<file path="src/rtl/instruction_fetch_unit_pkg.sv">
// ---------------------------------------------------------------------------
// instruction_fetch_unit_pkg
// Shared definitions for the MIPS32 fetch stage:
//   - pc_source encodings driven by control_unit
//   - fetch FSM state encodings
//   - NOP instruction word and a PC increment helper
// ---------------------------------------------------------------------------
package instruction_fetch_unit_pkg;

    localparam logic [1:0] PC_SRC_SEQ    = 2'd0;
    localparam logic [1:0] PC_SRC_BRANCH = 2'd1;
    localparam logic [1:0] PC_SRC_JUMP   = 2'd2;
    localparam logic [1:0] PC_SRC_JR     = 2'd3;

    typedef enum logic [1:0] {
        FETCH_S_RESET = 2'd0,
        FETCH_S_REQ   = 2'd1,
        FETCH_S_HOLD  = 2'd2,
        FETCH_S_FAULT = 2'd3
    } fetch_state_e;

    localparam logic [31:0] NOP_WORD = 32'h0000_0000;

    // 32-bit modulo increment; 32'hFFFF_FFFC wraps silently to 0.
    function automatic logic [31:0] pc_plus4(input logic [31:0] p);
        return p + 32'd4;
    endfunction

endpackage

</file>
<file path="src/rtl/instruction_fetch_unit_fetch_next_pc.sv">
// ---------------------------------------------------------------------------
// fetch_next_pc
// Combinational redirect decision and target computation for the fetch stage.
// All targets are derived from the instruction currently held in IF/ID.
// Ports:
//   if_id_valid     in   IF/ID holds a live instruction
//   pc_source       in   0 seq, 1 branch, 2 jump, 3 jr
//   branch_taken    in   branch condition result
//   if_id_pc_plus4  in   PC+4 of the IF/ID instruction
//   branch_offset   in   imm16
//   jump_index      in   instr_index
//   jr_target       in   rs value
//   redirect        out  PC must be redirected this cycle
//   target          out  redirect target address
//   misaligned      out  redirect is a JR to a non word-aligned address
// ---------------------------------------------------------------------------
module fetch_next_pc
    import instruction_fetch_unit_pkg::*;
(
    input  logic        if_id_valid,
    input  logic [1:0]  pc_source,
    input  logic        branch_taken,
    input  logic [31:0] if_id_pc_plus4,
    input  logic [15:0] branch_offset,
    input  logic [25:0] jump_index,
    input  logic [31:0] jr_target,
    output logic        redirect,
    output logic [31:0] target,
    output logic        misaligned
);

    // Word-scaled, sign-extended branch displacement.
    logic [31:0] branch_disp;

    assign branch_disp[1:0]  = 2'b00;
    assign branch_disp[17:2] = branch_offset;

    genvar gi;
    generate
        for (gi = 18; gi < 32; gi++) begin : g_sext
            assign branch_disp[gi] = branch_offset[15];
        end
    endgenerate

    always_comb begin
        redirect   = 1'b0;
        target     = if_id_pc_plus4;
        misaligned = 1'b0;
        unique case (pc_source)
            PC_SRC_BRANCH: begin
                redirect = if_id_valid && branch_taken;
                target   = if_id_pc_plus4 + branch_disp;
            end
            PC_SRC_JUMP: begin
                redirect = if_id_valid;
                target   = {if_id_pc_plus4[31:28], jump_index, 2'b00};
            end
            PC_SRC_JR: begin
                redirect   = if_id_valid;
                target     = jr_target;
                misaligned = if_id_valid && (jr_target[1:0] != 2'b00);
            end
            default: begin
                redirect = 1'b0;
            end
        endcase
    end

endmodule

</file>
<file path="src/rtl/instruction_fetch_unit.sv">
// ---------------------------------------------------------------------------
// instruction_fetch_unit
// MIPS32 fetch stage: holds the PC, reads instruction memory through a
// req/ready handshake (same-cycle accept), fills the IF/ID register and
// applies decode-stage redirects, stalls, flushes and misaligned-JR faults.
// Ports:
//   clk, rst                  clock, synchronous active-high reset
//   stall, flush              hazard controls from decode
//   pc_source, branch_taken,
//   branch_offset, jump_index,
//   jr_target                 redirect information for the IF/ID instruction
//   imem_req/addr/ready/rdata instruction memory handshake
//   pc                        current fetch PC
//   if_id_instruction/
//   if_id_pc_plus4/if_id_valid IF/ID register
//   misaligned_fault          sticky fault flag, cleared only by rst
// ---------------------------------------------------------------------------
module instruction_fetch_unit
    import instruction_fetch_unit_pkg::*;
#(
    parameter logic [31:0] RESET_PC = 32'h0000_0000
) (
    input  logic        clk,
    input  logic        rst,
    input  logic        stall,
    input  logic        flush,
    input  logic [1:0]  pc_source,
    input  logic        branch_taken,
    input  logic [15:0] branch_offset,
    input  logic [25:0] jump_index,
    input  logic [31:0] jr_target,
    output logic        imem_req,
    output logic [31:0] imem_addr,
    input  logic        imem_ready,
    input  logic [31:0] imem_rdata,
    output logic [31:0] pc,
    output logic [31:0] if_id_instruction,
    output logic [31:0] if_id_pc_plus4,
    output logic        if_id_valid,
    output logic        misaligned_fault
);

    fetch_state_e state_q, state_d;
    logic [31:0]  pc_q, pc_d;
    logic [31:0]  hold_q, hold_d;
    logic [31:0]  instr_q, instr_d;
    logic [31:0]  pc4_q, pc4_d;
    logic         valid_q, valid_d;
    logic         fault_q, fault_d;

    logic         redirect;
    logic [31:0]  target;
    logic         misaligned;
    logic         accept;

    fetch_next_pc u_next_pc (
        .if_id_valid    (valid_q),
        .pc_source      (pc_source),
        .branch_taken   (branch_taken),
        .if_id_pc_plus4 (pc4_q),
        .branch_offset  (branch_offset),
        .jump_index     (jump_index),
        .jr_target      (jr_target),
        .redirect       (redirect),
        .target         (target),
        .misaligned     (misaligned)
    );

    // Request is a pure function of state so it never depends on ready.
    assign imem_req  = (state_q == FETCH_S_REQ);
    assign imem_addr = pc_q;
    assign accept    = imem_req && imem_ready;

    always_comb begin
        state_d = state_q;
        pc_d    = pc_q;
        hold_d  = hold_q;
        instr_d = instr_q;
        pc4_d   = pc4_q;
        valid_d = valid_q;
        fault_d = fault_q;

        if (state_q != FETCH_S_FAULT) begin
            if (misaligned) begin
                // PC is left pointing where it was so the fault is debuggable.
                fault_d = 1'b1;
                valid_d = 1'b0;
                state_d = FETCH_S_FAULT;
            end else if (redirect) begin
                // Any accepted or buffered word is on the wrong path: drop it.
                pc_d    = target;
                valid_d = 1'b0;
                hold_d  = NOP_WORD;
                state_d = FETCH_S_REQ;
            end else if (flush) begin
                // PC is untouched so the same address is fetched again.
                valid_d = 1'b0;
                hold_d  = NOP_WORD;
                state_d = FETCH_S_REQ;
            end else begin
                unique case (state_q)
                    FETCH_S_RESET: begin
                        state_d = FETCH_S_REQ;
                    end
                    FETCH_S_REQ: begin
                        if (accept) begin
                            if (stall) begin
                                hold_d  = imem_rdata;
                                state_d = FETCH_S_HOLD;
                            end else begin
                                instr_d = imem_rdata;
                                pc4_d   = pc_plus4(pc_q);
                                valid_d = 1'b1;
                                pc_d    = pc_plus4(pc_q);
                            end
                        end else if (!stall) begin
                            valid_d = 1'b0;
                        end
                    end
                    FETCH_S_HOLD: begin
                        if (!stall) begin
                            instr_d = hold_q;
                            pc4_d   = pc_plus4(pc_q);
                            valid_d = 1'b1;
                            pc_d    = pc_plus4(pc_q);
                            hold_d  = NOP_WORD;
                            state_d = FETCH_S_REQ;
                        end
                    end
                    default: begin
                        state_d = state_q;
                    end
                endcase
            end
        end
    end

    always_ff @(posedge clk) begin
        if (rst) begin
            state_q <= FETCH_S_RESET;
            pc_q    <= RESET_PC;
            hold_q  <= NOP_WORD;
            instr_q <= NOP_WORD;
            pc4_q   <= 32'h0;
            valid_q <= 1'b0;
            fault_q <= 1'b0;
        end else begin
            state_q <= state_d;
            pc_q    <= pc_d;
            hold_q  <= hold_d;
            instr_q <= instr_d;
            pc4_q   <= pc4_d;
            valid_q <= valid_d;
            fault_q <= fault_d;
        end
    end

    assign pc                = pc_q;
    assign if_id_instruction = instr_q;
    assign if_id_pc_plus4    = pc4_q;
    assign if_id_valid       = valid_q;
    assign misaligned_fault  = fault_q;

endmodule

</file>
<file path="config.mk">
export PLATFORM = ihp-sg13g2
export DESIGN_NAME = instruction_fetch_unit
export DESIGN_NICKNAME = d
export VERILOG_FILES = /design/src/rtl/instruction_fetch_unit_pkg.sv /design/src/rtl/instruction_fetch_unit_fetch_next_pc.sv /design/src/rtl/instruction_fetch_unit.sv
export SDC_FILE = /design/constraint.sdc
export NUM_CORES = 1
export LEC_CHECK = 0
export CORE_MARGIN = 20
export CORE_UTILIZATION = 60
export CTS_BUF_LIST = sg13g2_buf_16
export DETAILED_ROUTE_END_ITERATION = 12
export DONT_BUFFER_PORTS = 1
export PLACE_DENSITY = 0.77
export SLEW_MARGIN = 20
export SYNTH_ARGS = -nofsm -noshare
export SYNTH_HDL_FRONTEND = slang
export SYNTH_SLANG_ARGS = --single-unit
</file>
<file path="constraint.sdc">
create_clock -name clk -period 3.07 [get_ports clk]
set_clock_uncertainty 0.2 [all_clocks]
set_input_delay 0.1535 -clock clk [delete_from_list [all_inputs] [get_ports clk]]
set_output_delay 0.1535 -clock clk [all_outputs]
set_load 0.03 [all_outputs]
</file>
==> impl_metrics.ini, run 1 <==
[outcome]
outcome = finished with violations
failed_checks = hold timing, fanout limit

[placement]
io_buffers = 0
place_area_um2 = 17100
gp_congestion = 0.5414
hpwl_um = 30460

[pwr]
pwr-share-clk_pct = 49.6
vdd_drop_max_mv = 5.013
swShare_pct = 20.55
p_int_mw = 5.015
power_frac_comb_pct = 10.0
seqPwrFrac_pct = 40.3
pwr_density_cell_nw_per_um2 = 293.4
power_leakage_nw = 528.6
p_sw_mw = 1.297

[setup_path]
critical_path.max_stage_delay_ns = 0.41
arrival_ns = 2.81
start_kind = flip-flop
path_max_fanout = 7
end_kind = flip-flop
worst-endpoint-required_ns = 3.04
cp_num_buf_inv = 1
cpLargestDelayFamily = simple AND/OR/NAND/NOR gates
crit_slowest_cell = dlygate4sd3_1
cp_cell_sequence = a22oi_1, nor2_1, a221oi_1, nor4_2, nor3_2, nor4_2, or2_1, xnor2_1, a22oi_1, a221oi_1, dlygate4sd3_1
crit_type = reg2reg

[clocking]
clkLatencyLatePin_ns = 0.29
cts_buffers = 49
cts.sinks = 132
h-tree-depth = 5
clock_tree.buffer_depth = 3
cts_tree = done
cts-root-buf = buf_16
path_clk_slew_ns = 0.02

[timing]
fin_crit_ns = 2.847
whs_ns = -0.004423
max_freq_ghz = 0.3512
drv_slew = 0
rsz0062_at_grt = no
worstMarginPinSlew_ns = 0.4491
final-hold-violation-count = 3
slew_headroom_pct = 82.09
setup_viol = 0
drv_fanout = 1
fin_crit_sh_pct = 92.74
final.setup.tns_ns = 0

[yosys]
seq_area_frac_synth_pct = 38.88
syn_area_per_cell_um2 = 13.53
synthCells = 1229
synth_seq_cells = 132
synthesis.area_um2 = 16630
ys_warn_count = 1
yosysUniqueCellTypes = 35

[floorplanning]
core_um2 = 26990
die_w_um = 206.5
num_rows = 43
taps = 0
dieArea_um2 = 42640
fp.dieH_um = 206.5
io_pins = 245
initial_core_util_pct = 61.61

[min_path]
holdCritPathClass = in2reg

[route]
dr.pass1.iters = 5
routed_wl_um = 49350
drt_iter0_drc = 896
wl_per_cell_um = 32.92
vias = 10400
drc = 0
detail-route-antenna-nets = 0
via_per_inst = 6.938

[final_layout]
drive_above_1_share_pct = 4.003
insertedDiodeCount = 0
finalInstanceArea_um2 = 21520
syn_to_final_growth_pct = 29.38
layout.nets = 1611

[global_route]
grt_max_degree = 92
grt_overflow_total = 0
grt_pass1_wl_um = 73060
grt_pass1_vias = 9879
gr-usage-all-layers_pct = 15.03
antenna_found_initial = 0

[run]
drv_cap = 0
[cells in the mapped netlist, drive strengths merged]
library cell  number  area share [%]
mux2              22             2.4
o21ai             76             4.1
dfrbpq           132              39
nor4               9            0.79
and3               9            0.69
nor3              41             2.3
xor2              19             1.7
nand2b            15            0.82
nand4             43             2.8
and2              13            0.71
tiehi              1           0.044
buf              150             6.9
or2               11            0.60
a221oi            25             2.2
and4               4            0.35
inv               28            0.92
nor2b             15            0.82
nand2            152             6.6
or4                2            0.17
nand3             23             1.3
a21o              11            0.84
or3                7            0.53
nor2             163             7.1
mux4               1            0.23
xnor2             47             4.1
a22oi             41             2.7
nand3b             6            0.46
a21oi            163             8.9
[logic make-up after synthesis]
| logic type | count (synthesis) | synth area share (%) |
|---|---|---|
| simple gates | 513 | 26.10 |
| compound gates | 316 | 18.77 |
| buf+inv | 178 | 7.822 |
| flops | 132 | 38.88 |
| xor+xnor | 66 | 5.760 |
| mux | 23 | 2.629 |
| other cells | 1 | 0.04364 |
[metal layers]
layer,wire length [um],up-vias,GRT usage [%]
Metal1,-,4719,-
Metal2,24440,4967,39.39
Metal3,20180,706,21.52
Metal4,4692,8,1.445
Metal5,35,-,0
[timing repair]
item	4_1_cts	5_1_grt
hold endpoints to repair	131	1
hold buffers	122	1
setup endpoints to repair	0	4
setup buffers	0	3
resized for setup	0	1
[flip-flops by register name, summed over array words and instances (netlist names)]
signal,count
imem_addr,32
misaligned_fault,1
if_id_valid,1
hold_q,32
state_q,2
if_id_instruction,32
if_id_pc_plus4,32
[layout make-up]
class,instances,area (um^2)
multi-input combinational,918,8863
sequential,132,6467
fill,1013,5476
timing repair buffer,236,2834
clock buffer,49,2223
tie,132,958.0
inverter,28,152.4
clock inverter,4,21.77
[power by group through the flow]
stage / clock network (mW) / registers [mW] / logic, mW
finish: 3.13 / 2.55 / 0.634
global route: 3.22 / 2.56 / 0.684
CTS: 3.10 / 2.55 / 0.583
detailed placement: 0 / 2.56 / 0.454
global placement: 0 / 2.56 / 0.446
floorplan: 0 / 2.53 / 0.394
[cells in the final DEF (no fill, tap or decap), drive strengths merged]
| cell type | synthesis | layout |
|---|---|---|
| and3 | 9 | 9 |
| or3 | 7 | 7 |
| nand2 | 152 | 152 |
| nand2b | 15 | 15 |
| inv | 28 | 32 |
| mux4 | 1 | 1 |
| mux2 | 22 | 22 |
| and2 | 13 | 13 |
| and4 | 4 | 4 |
| dfrbpq | 132 | 132 |
| or4 | 2 | 2 |
| a22oi | 41 | 41 |
| nor3 | 41 | 41 |
| nor2 | 163 | 163 |
| a221oi | 25 | 25 |
| dlygate4sd3 | 0 | 123 |
| xnor2 | 47 | 47 |
| a21oi | 163 | 163 |
| or2 | 11 | 11 |
| nand3b | 6 | 6 |
| nor2b | 15 | 15 |
| nor4 | 9 | 9 |
| a21o | 11 | 11 |
| xor2 | 19 | 19 |
| nand4 | 43 | 43 |
| nand3 | 23 | 23 |
| buf | 150 | 162 |
| o21ai | 76 | 76 |
| tiehi | 1 | 132 |
[worst min-delay path, stage by stage]
cell	delay, ns
a22oi_1	0.09
o21ai_1	0.08
a22oi_1	0.07
nor2_1	0.04
[final timing paths]
path                                         from  slack (ns)             to  depth (start not counted)
worst max register to register  if_id_pc_plus4[3]        0.22  imem_addr[19]                         11
worst max-delay path            if_id_pc_plus4[3]        0.22  imem_addr[19]                         11
worst min-delay path                 pc_source[0]      -0.004   imem_addr[8]                          4
worst min register to register         hold_q[16]        0.10     hold_q[16]                          2
[per-stage QoR]
step	cells	setup slack, ns	util [%]	total power, mW	hold slack (ns)
after global placement	1301	0.6030	63.34	3.004	0.06156
final	1499	0.2230	79.72	6.313	-0.004423
after CTS	1476	0.01178	79.04	6.232	0.0006745
after floorplan	1360	0.9617	-	2.920	0.06942
after global routing	1499	0.02547	79.72	6.463	0.01548
after detailed placement	1301	0.4590	63.34	3.014	0.06222
(Power assumes the default switching activity.)
==> run 2, diff against run 1 <==
Settings changed: CORE_UTILIZATION 60 to 61, PLACE_DENSITY 0.77 to 0.78, REMOVE_ABC_BUFFERS set to 1.
==> run 2 against run 1 <==
Against the previous run:
- the flow still finishes with violations (hold timing, fanout limit)
- clock-buffer cell count is the same
- sequential share of layout area rose by 0.76 points
- first-iteration DRC count is 0.33% lower
- sequential power about the same
- critical endpoint is now imem_addr[26]
- largest cell class unchanged
- highest routed layer unchanged
==> impl_metrics.ini, run 2 (same netlist as run 1, synthesis figures left out) <==
[pwr]
finalPower_mw = 6.277
p_sw_mw = 1.287
seqPwrFrac_pct = 40.6
pwr-share-clk_pct = 49.9
p_int_mw = 4.990
pwr_density_cell_nw_per_um2 = 299.0
vdd_drop_max_mv = 9.351
power_leakage_nw = 487.3
power_frac_comb_pct = 9.5
swShare_pct = 20.50

[route]
drc = 0
drt_iter0_drc = 893
dr.pass1.iters = 5
via_per_inst = 6.758
wl_per_cell_um = 32.06
detail-route-antenna-nets = 0
routed_wl_um = 47230
vias = 9955

[clocking]
clock_tree.buffer_depth = 3
cts.sinks = 132
cts_buffers = 49
cts-root-buf = buf_16
path_clk_slew_ns = 0.02
ctsResizeCount = 0
h-tree-depth = 5
cts_tree = done
clkLatencyLatePin_ns = 0.28

[timing]
rsz0062_at_grt = no
max_freq_ghz = 0.3501
final-hold-violation-count = 1
drv_slew = 0
worstMarginPinSlew_ns = 0.4199
drv_fanout = 1
slew_headroom_pct = 83.25
worst_slack_ns = 0.2138
fin_crit_sh_pct = 93.04
whs_ns = -0.004506
setup_viol = 0
fin_crit_ns = 2.856

[final_layout]
final_cell_mix = nor2_1, a21oi_1, nand2_1
finalInstanceArea_um2 = 20990
syn_to_final_growth_pct = 26.19
layout.nets = 1585
drive_above_1_share_pct = 4.005
insertedDiodeCount = 0

[placement]
hpwl_um = 30150
io_buffers = 0
gp_congestion = 0.5652
place_area_um2 = 17110
preCtsSetupSlack_ns = 0.5211

[floorplanning]
io_pins = 245
core_um2 = 26140
num_rows = 42
taps = 0
dieArea_um2 = 42080
die_w_um = 205.1
initial_core_util_pct = 63.63
fp.dieH_um = 205.1

[global_route]
gr-usage-all-layers_pct = 13.42
grt_pass1_wl_um = 65070
antenna_found_initial = 0
grt_overflow_total = 0
grt_max_degree = 124
grt_pass1_vias = 9076

[setup_path]
start_kind = flip-flop
end_kind = flip-flop
crit_slowest_cell = dlygate4sd3_1
crit_type = reg2reg
crit_top_cell = a221oi_1
path_max_fanout = 7
worst-endpoint-required_ns = 3.00
cp_cell_sequence = a22oi_1, nor2_1, a221oi_1, o21ai_1, buf_1, a21oi_2, nand2b_1, a21oi_1, xnor2_1, a221oi_1, dlygate4sd3_1, nor4_1
critical_path.max_stage_delay_ns = 0.42
arrival_ns = 2.78

[run]
drv_cap = 0

[min_path]
holdCritPathClass = in2reg

[outcome]
failed_checks = hold timing, fanout limit
outcome = finished with violations
==> run 2: repair_timing <==
item,in CTS,in global routing
endpoints found under the setup margin,0,1
hold endpoints to repair,129,0
hold buffers,86,0
setup buffers,0,5
==> run 2: through the flow <==
stage / std cells / hold slack, ns / util [%] / TNS, ns
after global placement: 1303 / 0.04874 / 65.47 / 0
final: 1473 / -0.004506 / 80.30 / 0
after floorplan: 1210 / 0.006217 / - / -56.71
after detailed placement: 1303 / 0.06015 / 65.47 / 0
after CTS: 1442 / 0.001792 / 79.43 / 0
after global routing: 1473 / 0.01641 / 80.30 / 0
==> run 2: worst max-delay path: cells and delay by family, from the launching register on <==
kind                   cells  cell delay (ns)
flip-flops                 1             0.32
AND/OR/NAND/NOR            3             0.43
buffers and inverters      2             0.64
XOR/XNOR                   1             0.13
AO/OA/AOI/OAI              6             0.99
==> run 2: final timing paths <==
kind | startpoint | endpoint | slack, ns | depth (start not counted)
max reg2reg | if_id_pc_plus4[3] | imem_addr[26] | 0.21 | 12
min | pc_source[0] | imem_addr[2] | -0.005 | 4
min reg2reg | hold_q[12] | hold_q[12] | 0.09 | 2
max | if_id_pc_plus4[3] | imem_addr[26] | 0.21 | 12
==> run 2: power groups by stage <==
| stage | sequential [mW] | clock [mW] | combinational [mW] |
|---|---|---|---|
| 3_5_place_dp | 2.56 | 0 | 0.451 |
| 2_1_floorplan | 2.55 | 0 | 0.329 |
| 4_1_cts | 2.54 | 3.10 | 0.558 |
| 5_1_grt | 2.55 | 3.21 | 0.650 |
| 3_3_place_gp | 2.56 | 0 | 0.445 |
| 6_report | 2.55 | 3.13 | 0.599 |
==> run 2: final cells by class <==
type                       count  area (um^2)
clock buffer                  49         2223
fill                        1022         5149
inverter                      28        152.4
clock inverter                 4        21.77
multi-input combinational    918         8858
sequential                   132         6467
tie                          132        958.0
timing repair buffer         210         2310
==> run 2: layer usage <==
metal | up-vias | wire length, um | GRT usage, %
Metal2 | 4666 | 22560 | 33.81
Metal3 | 608 | 20160 | 20.62
Metal5 | - | 137 | 0.08273
Metal4 | 13 | 4372 | 0.7038
Metal1 | 4668 | - | -
==> run 3, diff against run 2 <==
Settings changed: CELL_PAD_IN_SITES_DETAIL_PLACEMENT set to 0, CELL_PAD_IN_SITES_GLOBAL_PLACEMENT set to 1, CORE_UTILIZATION 61 to 52, PLACE_DENSITY 0.78 to unset, PLACE_DENSITY_LB_ADDON set to 0.1.
==> run 3 against run 2 <==
Against the previous run:
- the flow finishes with violations (fanout limit)
- utilization down 13 points
- critical endpoint is now imem_addr[30]
- cell area up 0.22%
- sequential share of layout area down 0.066 points
- final cell count unchanged
- sequential power about the same
- worst setup slack better by 0.034 ns
==> impl_metrics.ini, run 3 (same netlist as run 1, synthesis figures left out) <==
[timing]
drv_fanout = 1
max_freq_ghz = 0.3544
fin_crit_sh_pct = 91.92
worstMarginPinSlew_ns = 0.4236
setup_viol = 0
drv_slew = 0
final-hold-violation-count = 0
worst_slack_ns = 0.2482
rsz0062_at_grt = no
fin_crit_ns = 2.822
slew_headroom_pct = 83.11

[setup_path]
arrival_ns = 2.79
crit_type = reg2reg
worst-endpoint-required_ns = 3.04
reg2regPathDepth = 10
path_max_fanout = 7
end_kind = flip-flop
start_kind = flip-flop
rrSetupSlack_ns = 0.25

[placement]
io_buffers = 0
place_area_um2 = 17120
preCtsSetupSlack_ns = 0.5402
hpwl_um = 31490
gp_congestion = 0.5667

[clocking]
cts_tree = done
h-tree-depth = 5
cts.sinks = 132
cts_buffers = 49
cts-root-buf = buf_16
path_clk_slew_ns = 0.02
clkLatencyLatePin_ns = 0.29
clock_tree.buffer_depth = 3

[final_layout]
drive_above_1_share_pct = 4.413
final_cell_mix = nor2_1, a21oi_1, nand2_1
layout.nets = 1585
finalInstanceArea_um2 = 21030
insertedDiodeCount = 0
fillers = 1566
syn_to_final_growth_pct = 26.46

[pwr]
finalPower_mw = 6.230
power_leakage_nw = 763.2
vdd_drop_max_mv = 6.527
pwr_density_cell_nw_per_um2 = 296.2

[outcome]
failed_checks = fanout limit
outcome = finished with violations

[route]
via_per_inst = 6.342
drt_iter0_drc = 494
wl_per_cell_um = 30.63
detail-route-antenna-nets = 0
dr.pass1.iters = 5
vias = 9342
drc = 0
routed_wl_um = 45120

[min_path]
holdCritPathClass = in2reg
whs_path_depth = 4

[global_route]
use_metal4_pct = 0.08287
grt_pass1_wl_um = 65490
grt_overflow_total = 0
gr-usage-metal3_pct = 19.43
gr-usage-all-layers_pct = 11.98
antenna_found_initial = 0
metal2_usage_pct = 29.50
grt_pass1_vias = 9176
grt-busiest-layer = Metal2
grt_max_degree = 124

[floorplanning]
initial_core_util_pct = 53.57
die_w_um = 218.8
dieArea_um2 = 47890
taps = 0
fp.dieH_um = 218.8
core_um2 = 31050
io_pins = 245
num_rows = 46

[run]
drv_cap = 0
[run 3: worst max-delay path, cell delays in order, from the launching register on]
cell,delay (ns)
dfrbpq_1,0.32
and2_2,0.26
and3_1,0.20
nand2b_1,0.14
or2_1,0.18
buf_1,0.22
buf_1,0.24
a221oi_1,0.07
dlygate4sd3_1,0.42
a21oi_1,0.07
dlygate4sd3_1,0.38
[run 3: final timing paths]
path / startpoint / to
worst min register to register: hold_q[13] / hold_q[13]
worst min-delay path: pc_source[0] / imem_addr[7]
worst max register to register: if_id_valid / imem_addr[30]
worst max-delay path: if_id_valid / imem_addr[30]
[run 3: cell type report]
class | instances | area [um^2] | share of cell area (%)
multi-input cells | 918 | 8860 | 42.12
flip-flops and latches | 132 | 6467 | 30.74
repair buffers | 210 | 2353 | 11.19
clock buffers | 49 | 2223 | 10.57
tie cells | 132 | 958.0 | 4.554
inverters | 28 | 152.4 | 0.7246
clock inverters | 4 | 21.77 | 0.1035
[run 3: where the power goes]
| group | switching (mW) | internal (mW) |
|---|---|---|
| logic | 0.347 | 0.240 |
| clock network | 0.787 | 2.31 |
| registers | 0.105 | 2.44 |
| total | 1.24 | 4.99 |
[run 3: routing by layer]
metal,wire length [um],part of all wire (%)
Metal3,20670,46
Metal2,22310,49
Metal5,31,0.069
Metal4,2113,4.7
[run 3: repair_timing]
action                                  4_1_cts  5_1_grt
endpoints found under the setup margin        0        6
resized for setup                             0        3
hold buffers                                 89        1
setup buffers                                 0        2
hold endpoints to repair                    129        1
[run 3: metrics by stage]
stage / setup TNS (ns) / std cells / util [%] / hold WS (ns)
after floorplan: -56.71 / 1210 / - / 0.006217
after global placement: 0 / 1303 / 55.15 / 0.05263
after detailed placement: 0 / 1303 / 55.15 / 0.06440
after CTS: 0 / 1445 / 67.06 / 0.0007850
after global routing: 0 / 1473 / 67.75 / 0.01416
final: 0 / 1473 / 67.75 / 0.006990
